[src/rtl/bcd_timer_display.sv]
`default_nettype none
// ============================================================================
// Module      : bcd_timer_display
// Description : Multi-digit BCD seconds timer with per-digit seven-segment
//               drive. Counts up or down once every CLK_FREQ clock cycles
//               while running. Supports start/pause/clear/load control,
//               a terminal-count pulse on down-count and a wrap pulse on
//               up-count.
//
// Parameters  : CLK_FREQ  - i_clk cycles per count step (>= 2)
//               N_DIGITS  - number of BCD digits (1..8), digit 0 is the LSD
//
// Ports       : i_clk       system clock
//               i_rst_n     asynchronous active-low reset
//               i_start     pulse: begin/resume counting
//               i_pause     pulse: hold the count
//               i_clear     pulse: zero all digits, return to IDLE
//               i_load      pulse: load i_load_val (nibbles >9 clamp to 9)
//               i_load_val  BCD preset, digit k at [4k+3:4k]
//               i_down      0 = count up, 1 = count down (sampled per step)
//               o_bcd       registered current count
//               o_seg       active-low {g,f,e,d,c,b,a}, digit k at [7k+6:7k]
//               o_running   high while counting
//               o_done      one-cycle pulse when a down-count reaches zero
//               o_wrap      one-cycle pulse when an up-count wraps to zero
//
// Build macro : LEADING_ZERO_BLANK_EN - when defined, leading zero digits
//               (other than digit 0) are blanked on o_seg.
//
// Revision    : 1.0 - initial release
// ============================================================================
module bcd_timer_display #(
  parameter int CLK_FREQ = 50000000,
  parameter int N_DIGITS = 4
) (
  input  logic                  i_clk,
  input  logic                  i_rst_n,
  input  logic                  i_start,
  input  logic                  i_pause,
  input  logic                  i_clear,
  input  logic                  i_load,
  input  logic [4*N_DIGITS-1:0] i_load_val,
  input  logic                  i_down,
  output logic [4*N_DIGITS-1:0] o_bcd,
  output logic [7*N_DIGITS-1:0] o_seg,
  output logic                  o_running,
  output logic                  o_done,
  output logic                  o_wrap
);

  localparam int          c_BCD_W     = 4 * N_DIGITS;
  localparam logic [31:0] c_PRESC_MAX = 32'(CLK_FREQ - 1);

  typedef enum logic [1:0] {
    S_IDLE  = 2'd0,
    S_RUN   = 2'd1,
    S_PAUSE = 2'd2,
    S_DONE  = 2'd3
  } state_t;

  // --------------------------------------------------------------------------
  // BCD helpers
  // --------------------------------------------------------------------------
  function automatic logic [c_BCD_W-1:0] f_inc(input logic [c_BCD_W-1:0] v);
    logic [c_BCD_W-1:0] r;
    logic               c;
    r = v;
    c = 1'b1;
    for (int k = 0; k < N_DIGITS; k++) begin
      if (c) begin
        if (v[4*k +: 4] == 4'd9) begin
          r[4*k +: 4] = 4'd0;
        end else begin
          r[4*k +: 4] = v[4*k +: 4] + 4'd1;
          c = 1'b0;
        end
      end
    end
    return r;
  endfunction

  function automatic logic [c_BCD_W-1:0] f_dec(input logic [c_BCD_W-1:0] v);
    logic [c_BCD_W-1:0] r;
    logic               b;
    r = v;
    b = 1'b1;
    for (int k = 0; k < N_DIGITS; k++) begin
      if (b) begin
        if (v[4*k +: 4] == 4'd0) begin
          r[4*k +: 4] = 4'd9;
        end else begin
          r[4*k +: 4] = v[4*k +: 4] - 4'd1;
          b = 1'b0;
        end
      end
    end
    return r;
  endfunction

  function automatic logic [c_BCD_W-1:0] f_clamp(input logic [c_BCD_W-1:0] v);
    logic [c_BCD_W-1:0] r;
    for (int k = 0; k < N_DIGITS; k++) begin
      r[4*k +: 4] = (v[4*k +: 4] > 4'd9) ? 4'd9 : v[4*k +: 4];
    end
    return r;
  endfunction

  function automatic logic [6:0] f_seg(input logic [3:0] d, input logic blank);
    logic [6:0] s;
    case (d)
      4'd0:    s = 7'b1000000;
      4'd1:    s = 7'b1111001;
      4'd2:    s = 7'b0100100;
      4'd3:    s = 7'b0110000;
      4'd4:    s = 7'b0011001;
      4'd5:    s = 7'b0010010;
      4'd6:    s = 7'b0000010;
      4'd7:    s = 7'b1111000;
      4'd8:    s = 7'b0000000;
      4'd9:    s = 7'b0010000;
      default: s = 7'b1111111;
    endcase
    return blank ? 7'b1111111 : s;
  endfunction

  // --------------------------------------------------------------------------
  // State
  // --------------------------------------------------------------------------
  state_t               r_state;
  state_t               w_state_nxt;
  logic [31:0]          r_presc;
  logic [31:0]          w_presc_nxt;
  logic [c_BCD_W-1:0]   r_bcd;
  logic [c_BCD_W-1:0]   w_bcd_nxt;
  logic                 r_done;
  logic                 w_done_nxt;
  logic                 r_wrap;
  logic                 w_wrap_nxt;

  logic [c_BCD_W-1:0]   w_inc;
  logic [c_BCD_W-1:0]   w_dec;
  logic                 w_is_zero;

  assign w_inc     = f_inc(r_bcd);
  assign w_dec     = f_dec(r_bcd);
  assign w_is_zero = (r_bcd == '0);

  always_ff @(posedge i_clk or negedge i_rst_n) begin
    if (!i_rst_n) begin
      r_state <= S_IDLE;
      r_presc <= '0;
      r_bcd   <= '0;
      r_done  <= 1'b0;
      r_wrap  <= 1'b0;
    end else begin
      r_state <= w_state_nxt;
      r_presc <= w_presc_nxt;
      r_bcd   <= w_bcd_nxt;
      r_done  <= w_done_nxt;
      r_wrap  <= w_wrap_nxt;
    end
  end

  // Control priority: clear > load > pause > start. A pause arriving on the
  // step cycle wins, so the step is deferred until the next resume.
  always_comb begin
    w_state_nxt = r_state;
    w_presc_nxt = r_presc;
    w_bcd_nxt   = r_bcd;
    w_done_nxt  = 1'b0;
    w_wrap_nxt  = 1'b0;

    if (i_clear) begin
      w_state_nxt = S_IDLE;
      w_presc_nxt = '0;
      w_bcd_nxt   = '0;
    end else if (i_load) begin
      w_state_nxt = S_IDLE;
      w_presc_nxt = '0;
      w_bcd_nxt   = f_clamp(i_load_val);
    end else begin
      case (r_state)
        S_IDLE: begin
          w_presc_nxt = '0;
          if (i_start) begin
            w_state_nxt = S_RUN;
          end
        end
        S_RUN: begin
          if (i_pause) begin
            w_state_nxt = S_PAUSE;
          end else if (r_presc == c_PRESC_MAX) begin
            w_presc_nxt = '0;
            if (i_down) begin
              // Never borrow below zero: a down step from zero just stops.
              if (w_is_zero) begin
                w_state_nxt = S_DONE;
              end else begin
                w_bcd_nxt = w_dec;
                if (w_dec == '0) begin
                  w_state_nxt = S_DONE;
                  w_done_nxt  = 1'b1;
                end
              end
            end else begin
              // Incremented value is zero only when coming from all nines.
              w_bcd_nxt  = w_inc;
              w_wrap_nxt = (w_inc == '0);
            end
          end else begin
            w_presc_nxt = r_presc + 32'd1;
          end
        end
        S_PAUSE: begin
          if (i_start) begin
            w_state_nxt = S_RUN;
            w_presc_nxt = '0;
          end
        end
        S_DONE: begin
          w_presc_nxt = '0;
          if (i_start && (!w_is_zero || !i_down)) begin
            w_state_nxt = S_RUN;
          end
        end
        default: begin
          w_state_nxt = S_IDLE;
          w_presc_nxt = '0;
        end
      endcase
    end
  end

  // --------------------------------------------------------------------------
  // Segment decode
  // --------------------------------------------------------------------------
  logic [N_DIGITS-1:0] w_blank;

`ifdef LEADING_ZERO_BLANK_EN
  // Walk from the most significant digit downward; a digit is blanked while
  // it and every digit above it are zero. Digit 0 always shows.
  logic w_hi_zero;
  always_comb begin
    w_blank   = '0;
    w_hi_zero = 1'b1;
    for (int k = N_DIGITS - 1; k > 0; k--) begin
      w_hi_zero  = w_hi_zero && (r_bcd[4*k +: 4] == 4'd0);
      w_blank[k] = w_hi_zero;
    end
  end
`else
  assign w_blank = '0;
`endif

  genvar g;
  for (g = 0; g < N_DIGITS; g++) begin : g_digit
    assign o_seg[7*g +: 7] = f_seg(r_bcd[4*g +: 4], w_blank[g]);
  end

  assign o_bcd     = r_bcd;
  assign o_running = (r_state == S_RUN);
  assign o_done    = r_done;
  assign o_wrap    = r_wrap;

endmodule
`default_nettype wire

[config.mk]
export PLATFORM = ihp-sg13g2
export DESIGN_NAME = bcd_timer_display
export DESIGN_NICKNAME = d
export VERILOG_FILES = /design/src/rtl/bcd_timer_display.sv
export SDC_FILE = /design/constraint.sdc
export NUM_CORES = 1
export LEC_CHECK = 0
export BUFFER_PORTS_ARGS = -buffer_cell sg13g2_buf_4
export CORE_MARGIN = 20
export CORE_UTILIZATION = 54
export CTS_CLUSTER_DIAMETER = 30
export DETAILED_ROUTE_END_ITERATION = 10
export PLACE_DENSITY = 0.82
export REMOVE_ABC_BUFFERS = 1
export SLEW_MARGIN = 40
export SYNTH_ARGS = -nofsm -noshare
export SYNTH_HDL_FRONTEND = slang
export SYNTH_SLANG_ARGS = --single-unit
export TNS_END_PERCENT = 20
[constraint.sdc]
create_clock -name i_clk -period 1.5 [get_ports i_clk]
set_input_delay 0.3 -clock i_clk [delete_from_list [all_inputs] [get_ports i_clk]]
set_output_delay 0.3 -clock i_clk [all_outputs]
set_load 0.02 [all_outputs]
# [Word level (Yosys, flattened, before mapping)]
# Memories as Yosys holds them, arrays and structs flattened.
# Cells that the tools add are included.
[totals] romBits=448 input_bits=23 output_inout_bits=47 word_cells=123 memories=4 register_bits=52
[op_classes] mux=65 n_addsub=9 reduce_logical=19 magnitude_cmp=4 n_eq_ne=17
[mem_list] name="(name not given)" words=16 width=7 rd=1 rd_ports_with_merged_regs=0 wr=0 line_no="110" source="case (d)"
[mem_list] name="(name not given)" words=16 width=7 rd=1 rd_ports_with_merged_regs=0 wr=0 line_no="110"
[mem_list] name="(name not given)" words=16 width=7 rd=1 rd_ports_with_merged_regs=0 wr=0 line_no="110"
[mem_list] name="(name not given)" words=16 width=7 rd=1 rd_ports_with_merged_regs=0 wr=0 line_no="110"
[ops] op="32-bit two-way mux" count=5
[ops] op="16-bit two-way mux" count=7
[ops] op="32-bit one-hot mux with 3 select lines" count=1
[ops] op="4-bit two-way mux" count=18
[ops] op="16-bit logical NOT" count=3
[ops] op="32-bit by 1-bit adder with 32-bit output, second input constant" count=1
[ops] op="32-bit by 26-bit == test with 1-bit output, second input constant" count=1
[ops] op="1-bit two-way mux" count=24
[ops] op="2-bit two-way mux" count=9
[ops] op="4-bit by 1-bit adder with 4-bit output, second input constant" count=4
[ops] op="4-bit == test, second input constant" count=4
[ops] op="4-bit > comparator, second input constant" count=4
[ops] op="4-bit logical NOT" count=4
[ops] op="4-bit != test, second input constant" count=4
[ops] op="4-bit by 1-bit subtractor with 4-bit output, second input constant" count=4
[ops] op="6-bit by 4-bit != test with 1-bit output, second input constant" count=1
[ops] op="2-bit one-hot mux with 3 select lines" count=1
[ops] op="3-bit nonzero test" count=2
[ops] op="5-bit by 4-bit != test with 1-bit output, second input constant" count=1
[ops] op="5-bit != test, second input constant" count=1
[ops] op="5-bit AND reduction" count=1
[ops] op="2-bit == test, second input constant" count=2
[ops] op="4-bit by 1-bit != test with 1-bit output, second input constant" count=1
[ops] op="4-bit AND reduction" count=1
[ops] op="other kinds (8)" count=10

# [Longest topological paths before layout]
# Gate-level depths: netlist of the first run.
[depth] ltp_word=14 depth_mapped=11 ltp_nobuf=7

# [Worst setup path after synthesis of the first run]
# Ideal clock, no wire load.
[synth_path] kind="register to register" start="reg r_presc[0]" end="reg r_bcd[4], in the netlist o_bcd[4]" stages_incl_launch_ff=10 t_required_ns=1.362 arrival_ns=1.279 setup_ns=0.138 path_slack_ns=0.083 period_less_slack_ns=1.417 path_buffers=3 cell_sequence="dfrbpq_1 buf_8 and4_1 buf_8 and3_2 buf_4 nand4_1 or4_1 xor2_1 a221oi_1"
[synth_via] elab_chain_len=3
[synth_lines] item="start: declaration" line_no="131" source="logic [31:0] r_presc;"
[synth_lines] item="start signal: assignment" line_no="157" source="r_presc <= w_presc_nxt;"
[synth_lines] item="32-bit by 26-bit == test with 1-bit output" line_no="192" source="end else if (r_presc == c_PRESC_MAX) begin"
[synth_lines] item="3-bit nonzero test (no source line)"
[synth_lines] item="4-bit AND reduction (no source line)"
[synth_lines] item="end signal: assignment" line_no="158" source="r_bcd <= w_bcd_nxt;"
[synth_lines] item="end: declaration" line_no="133" source="logic [c_BCD_W-1:0] r_bcd;"
# No other way between the ends.
# A chain may end at the register's enable or synchronous reset.

# [Worst setup path after layout of the first run]
[layout_path] start="reg r_presc[25]" end="reg r_bcd[4], in the netlist o_bcd[4]"
# Same word-level chain as after synthesis.

==> results, run 1 <==
- The run finished with clean final reports.
- Dividing the detail-routed wire length by the instance count gives 25.2 µm.
- The clock-pin transition on the worst setup and hold timing paths is 0.05 ns.
- Setup violations remaining at the end of the flow were counted as 0.
- The transition time at the pin with the least slew margin is 0.264 ns.
- Routed signal wires occupy layers up through Metal5.
- The vias per cell is 6.73.
- The standby leakage power is 337 nW.
- The number of hold violations in the final report is 0.
- The total of hold buffers inserted after clock tree synthesis is 0.
- The global-route wire length before repair is 31000 µm.
- The number of nets still failing antenna checks after routing is 0.
- After synthesis the netlist holds a flip-flop and latch count of 52.
- Counting every instance in the synthesized netlist gives 626.
- The post-route Metal2 wirelength is 9660 µm.
- The number of max-fanout violations in the final report is 0.
- Counting the fill cells in the layout gives 713.
- Setup slack on the critical path of the routed design comes to 0.00391 ns.
- The commonest cells after synthesis are 92 x sg13g2_o21ai_1, 53 x sg13g2_nor2_1, 52 x sg13g2_dfrbpq_1, 49 x sg13g2_nand2_1, 41 x sg13g2_buf_1.
- Counting distinct cell types in the post-synthesis netlist gives 34.
- The congestion estimate from routability-driven global placement came to 0.533.
- The clock net in this run drives a total of 52 sinks.
- The final period utilization is 99.7%.
- The average cell area after synthesis is 12.8 µm².
- Summing all non-filler instances in the final layout gives an area of 9780 µm².
- The first-pass detailed-route iteration total is 5.
- Measured along the x axis, the die boundary spans 162 µm.
- The total CTS buffers is 9.
- The worst register-to-register path begins at r_presc[25]$_DFFE_PN0P_.
- The utilization after layout is 68.7%.
- After global routing the overflow that remains totals 0.
- In the routed design, unresolved DRC markers number 0.
- The die covers 26200 µm².
- The maximum level of the CTS H-tree is 3.
- The register area share after synthesis is 31.7%.
- The worst register-to-register path ends at o_bcd[4]$_DFFE_PN0P_.
- The most used standard cell by instance count after synthesis is sg13g2_o21ai_1.
- The largest driver fanout on the critical path is 4.
- The total routing resource utilization after global routing is 9.87%.
- Entering global routing, the biggest net connects 9 pins.
- In this run the register-to-register setup slack is 0.004 ns.
- The tightest min-delay check is of the in -> reg type.
- The insertion delay to the later sink of the worst-skew pair is 0.24 ns.
- After detailed routing, the Metal3 layer carries 8790 µm of wire.
- Of the post-synthesis cell area, the dominant cell type holds 31.7%.
- The cell area that synthesis handed to floorplanning was 8040 µm².
- The post-detailed-routing wire length is 19500 µm.
- The end of the critical path is o_bcd[4]$_DFFE_PN0P_.
- The cell taking the most area after synthesis is sg13g2_dfrbpq_1.
- TritonCTS built the clock tree.
- The clock passes through at most 2 buffers.
- The initial antenna violation count came to 0.
- The estimated wirelength of the detail-placed design is 15300 µm.
- The cell area power density is 330 nW/µm².
- The cell type of the slowest stage on the worst timing path is sg13g2_and4_2.
- The standard cell area after detailed placement is 9280 µm².
- The layout-stage area growth over the synthesis result is 21.7%.
- The flow inserted 0 tap cells.
- The region available for standard cell placement spans 14200 µm².
- The number of max-slew violations in the final report is 0.
- In the post-synthesis netlist, the biggest area contributors are sg13g2_dfrbpq_1 32%, sg13g2_o21ai_1 10%, sg13g2_nor2_1 4.8%.
- In this run, the number of DRC markers left after iteration 0 of detailed routing was 447.
- The initial standard-cell utilization of the core is 56.5%.
- The number of cells traversed by the worst register-to-register path is 7.
- The layout cell share with drive strength beyond 1 is 19.0%.
- Data arrives at the worst endpoint at 1.59 ns.
- The sort of element at the end of the critical path is a flip-flop.
- Clock skew on the completed layout was measured at 0.00807 ns.
- The number of standard-cell rows in the floorplan is 31.
- The die height is 162 µm.
- The worst ir drop on vdd is 11.5 mV.
- The critical path is of the reg -> reg type.
- The worst max-slew margin expressed relative to the limit is 89.5%.
- The count of boundary I/O pins is 70.
- Traced cell by cell, the critical path runs through and4_2, and4_1, nand4_1, buf_2, or4_1, xor2_1, a221oi_1.
- The number of global-route vias before repair was 4945.
- For this run, the number of Yosys warnings is 1.
- The largest stage delay on the critical path is 0.22 ns.
- Setup repair after global routing could not meet its margin everywhere.
- Derived from the worst setup path, the maximum achievable clock frequency is 668 MHz.
- Summed over all nets, wire length on Metal4 after detailed routing comes to 1060 µm.
- OpenSTA, run right after detailed placement, puts the worst setup slack at -0.0634 ns.
- In the synthesized netlist the dominant register cell turns out to be sg13g2_dfrbpq_1.
- The antenna diode count is 0.
- The post-layout net count is 796.
- Max-cap violations in this run came to 0.
- The smallest clock period supported by the final layout is computed as 1.50 ns.
- Input and output buffers added on the ports amount to 69.
- In this run the worst setup path begins at r_presc[25]$_DFFE_PN0P_.
- The cell at the root of the clock tree is sg13g2_buf_4.
- STA puts the critical path data required time at 1.59 ns.
- STA classifies the critical path startpoint as a flip-flop.
- The final route contains 5215 vias.
-- critical path: cells and delay by family (launching register included) --
kind,cells,cell delay (ns)
AND/OR/NAND/NOR,4,0.76
flip-flops,1,0.21
AO/OA/AOI/OAI,1,0.15
buffers and inverters,1,0.13
XOR/XNOR,1,0.11
-- cell type report --
type	count	area (µm²)	share of cell area (%)
multi-input combinational	477	4800	49.1
sequential	52	2560	26.2
timing repair buffer	200	2070	21.2
inverter	33	191	1.95
clock buffer	9	131	1.34
clock inverter	4	21.8	0.223
-- per-stage QoR --
stage,setup TNS [ns],std cells,hold WS (ns),total power (W)
after floorplan,-6.16,562,0.272,0.00233
after global placement,-0.0235,741,0.291,0.00267
after detailed placement,-0.111,741,0.304,0.00268
after CTS,-0.0149,755,0.224,0.00320
after global routing,-0.244,775,0.214,0.00333
final,0,775,0.231,0.00322
-- power by group --
part,switching [W],total (W),internal (W)
Combinational,0.000420,0.000752,0.000332
Clock,0.000304,0.000533,0.000229
Sequential,0.0000277,0.00194,0.00191
Total,0.000751,0.00322,0.00247
-- how the worst min path moves through the flow --
stage                                      start                     end  slack [ns]  depth (start not counted)
after CTS                         i_load_val[13]   o_bcd[13]$_DFFE_PN0P_        0.22                          3
after global routing              i_load_val[13]   o_bcd[13]$_DFFE_PN0P_        0.21                          3
after floorplan           r_presc[3]$_DFFE_PN0P_  r_presc[3]$_DFFE_PN0P_        0.27                          1
after global placement    r_presc[3]$_DFFE_PN0P_  r_presc[3]$_DFFE_PN0P_        0.29                          1
final                                    i_clear   o_bcd[10]$_DFFE_PN0P_        0.23                          2
after detailed placement  r_presc[3]$_DFFE_PN0P_  r_presc[3]$_DFFE_PN0P_        0.30                          1
-- repair_timing --
action,CTS,global route
setup endpoints to repair,15,41
gates resized for setup,18,38
setup buffers,2,20
pin swaps,3,10
-- sequential cells by signal, indices dropped and copies added, names as in the netlist --
name and count:
o_bcd 16, o_done 1, o_wrap 1, r_presc 32, r_state 2
-- routing by layer --
metal   up-vias  GRT usage [%]
Metal1     2542              -
Metal2     2457           25.1
Metal3      212           15.4
Metal4        4         0.0174
Metal5        -         0.0540
-- cells in the final DEF (no fill, tap or decap), types with 5 or more instances in the layout --
master	synthesis	final
sg13g2_inv_2	0	6
sg13g2_buf_4	4	88
sg13g2_xnor2_1	9	9
sg13g2_nor2_1	53	52
sg13g2_nor4_2	2	5
sg13g2_xor2_1	6	6
sg13g2_mux2_1	9	9
sg13g2_nor3_1	23	21
sg13g2_o21ai_1	92	92
sg13g2_nand4_1	13	13
sg13g2_nand2b_1	22	21
sg13g2_nor3_2	3	5
sg13g2_dfrbpq_1	52	43
sg13g2_a22oi_1	21	21
sg13g2_a21oi_1	39	38
sg13g2_nand3_1	27	27
sg13g2_buf_1	41	97
sg13g2_nor4_1	13	10
sg13g2_buf_2	16	24
sg13g2_and2_1	14	14
sg13g2_a21o_1	22	22
sg13g2_nand2_1	49	49
sg13g2_or2_1	11	11
sg13g2_inv_1	33	31
sg13g2_and4_1	17	15
sg13g2_a221oi_1	13	13
sg13g2_dfrbpq_2	0	9
-- cells by family (layout without fill, tap and decap cells) --
group / count (synthesis) / count (layout) / synth area share, %
AND/OR/NAND/NOR: 266 / 266 / 30.8
XOR/XNOR: 15 / 15 / 2.71
AO/OA/AOI/OAI: 187 / 187 / 23.5
flip-flops: 52 / 52 / 31.7
multiplexers: 9 / 9 / 2.03
buffers and inverters: 97 / 246 / 9.35
No activity file was read; power rests on OpenSTA's default activity.
==> run 2, diff against run 1 <==
ABC_AREA = 1   (was unset)
CORE_UTILIZATION = 53   (was 54)
==> run 2 against run 1 <==
Against the previous run:
- the run now ends with setup timing unresolved
- flip-flop and latch count unchanged
- cell count increased by 4.9%
- die area decreased by 6.8%
- critical path depth increased by 6
- register-to-register slack got worse by 0.11 ns
- worst setup slack got worse by 0.11 ns
- via count decreased by 3.6%
- area after synthesis decreased by 11%
- largest cell class unchanged
- largest power group unchanged
- highest routed layer unchanged
==> results, run 2 <==
- Outcome: finished, violations left (was finished, final reports clean).
- The checks that failed: setup timing.
- The layout cell share with drive strength beyond 1 is 24.6% (was 19.0%).
- The clock-pin transition on the worst setup and hold timing paths is 0.06 ns (was 0.05 ns).
- The final-report setup violation count is 14 (was 0).
- The average cell area after synthesis is 11.6 µm² (was 12.8 µm²).
- The largest stage delay on the critical path was 0.22 ns (about the same).
- The worst ir drop on vdd was 6.87 mV (was 11.5 mV).
- The layout-stage area growth over the synthesis result is 32.5% (was 21.7%).
- The number of hold violations in the final report was 0 (unchanged).
- The clock tree from TritonCTS is built (unchanged).
- The transition time at the pin with the least slew margin is 0.241 ns (was 0.264 ns).
- The critical path launch point type is a flip-flop (unchanged).
- The worst path setup slack after routing is -0.110 ns (was 0.00391 ns).
- The antenna diode count is 0 (unchanged).
- Unrepaired setup endpoints after global routing: true (unchanged).
- Top post-synthesis cells by count: 121 x sg13g2_nand2_1, 82 x sg13g2_inv_1, 79 x sg13g2_o21ai_1, 78 x sg13g2_nor2_1, 52 x sg13g2_dfrbpq_1 (was 92 x sg13g2_o21ai_1, 53 x sg13g2_nor2_1, 52 x sg13g2_dfrbpq_1, 49 x sg13g2_nand2_1, 41 x sg13g2_buf_1).
- The post-route Metal2 wirelength came to 9660 µm (unchanged).
- The wire length per cell after detailed routing is 22.5 µm (was 25.2 µm).
- The total CTS buffers is 9 (unchanged).
- The pin count of the biggest net entering global routing is 9 (unchanged).
- The final period utilization is 107% (was 99.7%).
- The estimated wirelength of the detail-placed design is 14300 µm (was 15300 µm).
- The end of the critical path was r_presc[29]$_DFFE_PN0P_ (was o_bcd[4]$_DFFE_PN0P_).
- The switching power as a share of total power came to 26.7% (was 23.3%).
- The global-route wire length before repair is 28100 µm (was 31000 µm).
- The critical path arrival is 1.72 ns (was 1.59 ns).
- Top library cells by usage in the layout, fill and taps aside: 107 x sg13g2_nand2_1, 102 x sg13g2_buf_1, 86 x sg13g2_buf_4, 80 x sg13g2_inv_1, 79 x sg13g2_o21ai_1 (was 97 x sg13g2_buf_1, 92 x sg13g2_o21ai_1, 88 x sg13g2_buf_4, 52 x sg13g2_nor2_1, 49 x sg13g2_nand2_1).
- The cell area power density is 374 nW/µm² (was 330 nW/µm²).
- The number of cells traversed by the worst register-to-register path came to 13 (was 7).
- The violation count after the first detailed-route iteration is 317 (was 447).
- The Metal3 wire length is 7110 µm (was 8790 µm).
- The largest driver fanout on the critical path is 4 (unchanged).
- The standard cell area after detailed placement is 8820 µm² (was 9280 µm²).
- The total of hold buffers inserted after clock tree synthesis came to 0 (unchanged).
- The commonest non-fill, non-tap cell in the layout is sg13g2_nand2_1 (was sg13g2_buf_1).
- The deepest clock path buffer count is 2 (unchanged).
- The number of max-cap violations was 0 (unchanged).
- The number of global-route vias before repair is 4571 (was 4945).
- The cell at the root of the clock tree is sg13g2_buf_4 (unchanged).
- The path category of the worst min-delay check is in -> async (was in -> reg).
- The origin of the worst setup path is r_presc[8]$_DFFE_PN0P_ (was r_presc[25]$_DFFE_PN0P_).
- Among the stages of the critical path, the cell type that occurs most often is sg13g2_nand2_1.
- The launching point of the worst reg2reg path is r_presc[8]$_DFFE_PN0P_ (was r_presc[25]$_DFFE_PN0P_).
- The synthesized area is 7180 µm² (was 8040 µm²).
- The number of max-slew violations in the final report was 0 (unchanged).
- The cell-internal power is 0.00261 W (was 0.00247 W).
- The final instance area was 9510 µm² (was 9780 µm²).
- The clock sink count is 52 (unchanged).
- The inserted tap cell count is 0 (unchanged).
- The net switching power is 0.000952 W (was 0.000751 W).
- The area of the die is 24500 µm² (was 26200 µm²).
- The insertion delay to the later sink of the worst-skew pair is 0.24 ns (about the same).
- The primary flip-flop cell chosen by synthesis mapping is sg13g2_dfrbpq_1 (unchanged).
- The initial standard-cell utilization of the core came to 54.5% (was 56.5%).
- The internal reg-to-reg setup slack is -0.11 ns (was 0.004 ns).
- The flip-flop count of the largest register after layout is 32 (unchanged).
- The total routing resource utilization after global routing is 9.84% (was 9.87%).
- The cell count after synthesis came to 621 (was 626).
- Cells taking the most area after synthesis: sg13g2_dfrbpq_1 35%, sg13g2_nand2_1 12%, sg13g2_o21ai_1 10% (was sg13g2_dfrbpq_1 32%, sg13g2_o21ai_1 10%, sg13g2_nor2_1 4.8%).
- The count of buffers inserted at the top-level ports is 69 (unchanged).
- The standby leakage power is 291 nW (was 337 nW).
- The cell type of the slowest stage on the worst timing path is sg13g2_dfrbpq_1 (was sg13g2_and4_2).
- The total number of vias is 5026 (was 5215).
- The area of the core is 13200 µm² (was 14200 µm²).
- The number of max-fanout violations in the final report is 0 (unchanged).
- The number of distinct standard cells referenced by the synthesized netlist came to 28 (was 34).
- The most used standard cell by instance count after synthesis is sg13g2_nand2_1 (was sg13g2_o21ai_1).
- The cell taking the most area after synthesis is sg13g2_dfrbpq_1 (unchanged).
- The number of standard-cell rows in the floorplan was 30 (was 31).
- The placer's final routability congestion estimate is 0.571 (was 0.533).
- The final setup skew was 0.00983 ns (was 0.00807 ns).
- The initial antenna violation count is 0 (unchanged).
- The number of nets still failing antenna checks after routing is 0 (unchanged).
- The area fraction of the dominant cell type after synthesis is 35.5% (was 31.7%).
- The combinational share of power is 29.0% (was 23.3%).
- Cells traversed along the worst timing path: nand2_1, inv_1, nand2_1, nor3_2, nand4_1, nor3_2, nand4_1, buf_2, nor2_2, nand3_1, nand2_1, nand2_1, o21ai_1 (was and4_2, and4_1, nand4_1, buf_2, or4_1, xor2_1, a221oi_1).
- The sort of element at the end of the critical path was a flip-flop (unchanged).
- The post-detailed-routing wire length is 18300 µm (was 19500 µm).
- The DRC violation count after routing is 0 (unchanged).
- The most flop-heavy register is r_presc (unchanged).
- The total instance count after detailed placement is 778 (was 741).
- The first-pass detailed-route iteration total is 4 (was 5).
- The sequential share of power is 55.5% (was 60.1%).
- The die extent in x was 156 µm (was 162 µm).
- The length of routed Metal4 wiring was 1510 µm (was 1060 µm).
- The utilization after layout was 72.2% (was 68.7%).
- The part of the power in the clock network is 15.5% (was 16.5%).
- The minimum clock period is 1.61 ns (was 1.50 ns).
- The number of standard cells in the layout, taps in and fillers out came to 813 (was 775).
- The post-synthesis sequential element count was 52 (unchanged).
- The setup total negative slack came to -0.642 ns (was 0 ns).
- The required time of the critical path came to 1.61 ns (was 1.59 ns).
- The final global-route overflow total is 0 (unchanged).
- The category of the most critical setup path is reg -> reg (unchanged).
- The peak clock frequency supported by timing is 621 MHz (was 668 MHz).
- The Yosys warning count came to 1 (unchanged).
- The maximum level of the CTS H-tree is 3 (unchanged).
- The worst max-slew margin expressed relative to the limit came to 90.4% (was 89.5%).
- The register area share after synthesis is 35.5% (was 31.7%).
- The post-layout net count is 834 (was 796).
- The terminus of the critical flop-to-flop path is r_presc[29]$_DFFE_PN0P_ (was o_bcd[4]$_DFFE_PN0P_).
- The vias per cell came to 6.18 (was 6.73).
- The die height is 156 µm (was 162 µm).
- The count of boundary I/O pins is 70 (unchanged).
run 2: critical path: cells and delay by family, from the launching register on:
family | cells | cell delay, ns
AND/OR/NAND/NOR | 10 | 1.04
flip-flops | 1 | 0.22
AO/OA/AOI/OAI | 1 | 0.04
buffers and inverters | 2 | 0.18
run 2: cell type report:
cell class / count / area [µm²]
multi-input cells: 456 / 4160
fillers: 628 / 3660
flip-flops and latches: 52 / 2570
repair buffers: 204 / 2130
inverters: 88 / 504
clock buffers: 9 / 131
clock inverters: 4 / 21.8
run 2: how the worst min path moves through the flow:
stage | start | end | slack, ns | cells after the start
after global routing | i_rst_n | r_presc[12]$_DFFE_PN0P_ | 0.27 | 1
after floorplan | r_presc[15]$_DFFE_PN0P_ | r_presc[15]$_DFFE_PN0P_ | 0.26 | 2
final | i_rst_n | r_presc[12]$_DFFE_PN0P_ | 0.28 | 1
after global placement | r_presc[15]$_DFFE_PN0P_ | r_presc[15]$_DFFE_PN0P_ | 0.28 | 2
after detailed placement | r_presc[15]$_DFFE_PN0P_ | r_presc[15]$_DFFE_PN0P_ | 0.28 | 2
after CTS | i_rst_n | r_presc[12]$_DFFE_PN0P_ | 0.29 | 1
run 2: metal layers:
metal	up-vias	GRT usage [%]	share of wire, %
Metal5	-	0	0.13
Metal4	4	0.665	8.3
Metal3	292	13.7	39
Metal2	2285	26.7	53
Metal1	2445	-	-
run 2: power groups by stage:
stage	combinational (W)	sequential (W)	clock [W]
2_1_floorplan	0.000427	0.00203	0
3_3_place_gp	0.000928	0.00199	0
3_5_place_dp	0.000944	0.00200	0
4_1_cts	0.000965	0.00197	0.000565
5_1_grt	0.00112	0.00198	0.000615
6_report	0.00103	0.00198	0.000553
run 2: metrics by stage:
stage	worst slack, ns	power (W)	hold slack, ns
final	-0.110	0.00356	0.284
after global routing	-0.250	0.00371	0.272
after CTS	-0.0508	0.00350	0.288
after detailed placement	-0.149	0.00294	0.280
after global placement	-0.0384	0.00292	0.279
after floorplan	-0.233	0.00246	0.264
run 2: kinds of logic (layout without fill, tap and decap cells):
kind of cell              Yosys count  count (layout)  share of synthesized area [%]
xor gates and xnor gates            5               5                           1.01
AOI/OAI and AO/OA                 120             120                           15.4
and+or+nand+nor                   331             331                           38.4
buffers and inverters             113             305                           9.73
DFF                                52              52                           35.5
run 2: what timing repair did:
action	4_1_cts	5_1_grt
setup buffers	8	16
resized for setup	23	73
endpoints found under the setup margin	30	61
pin swaps	9	31
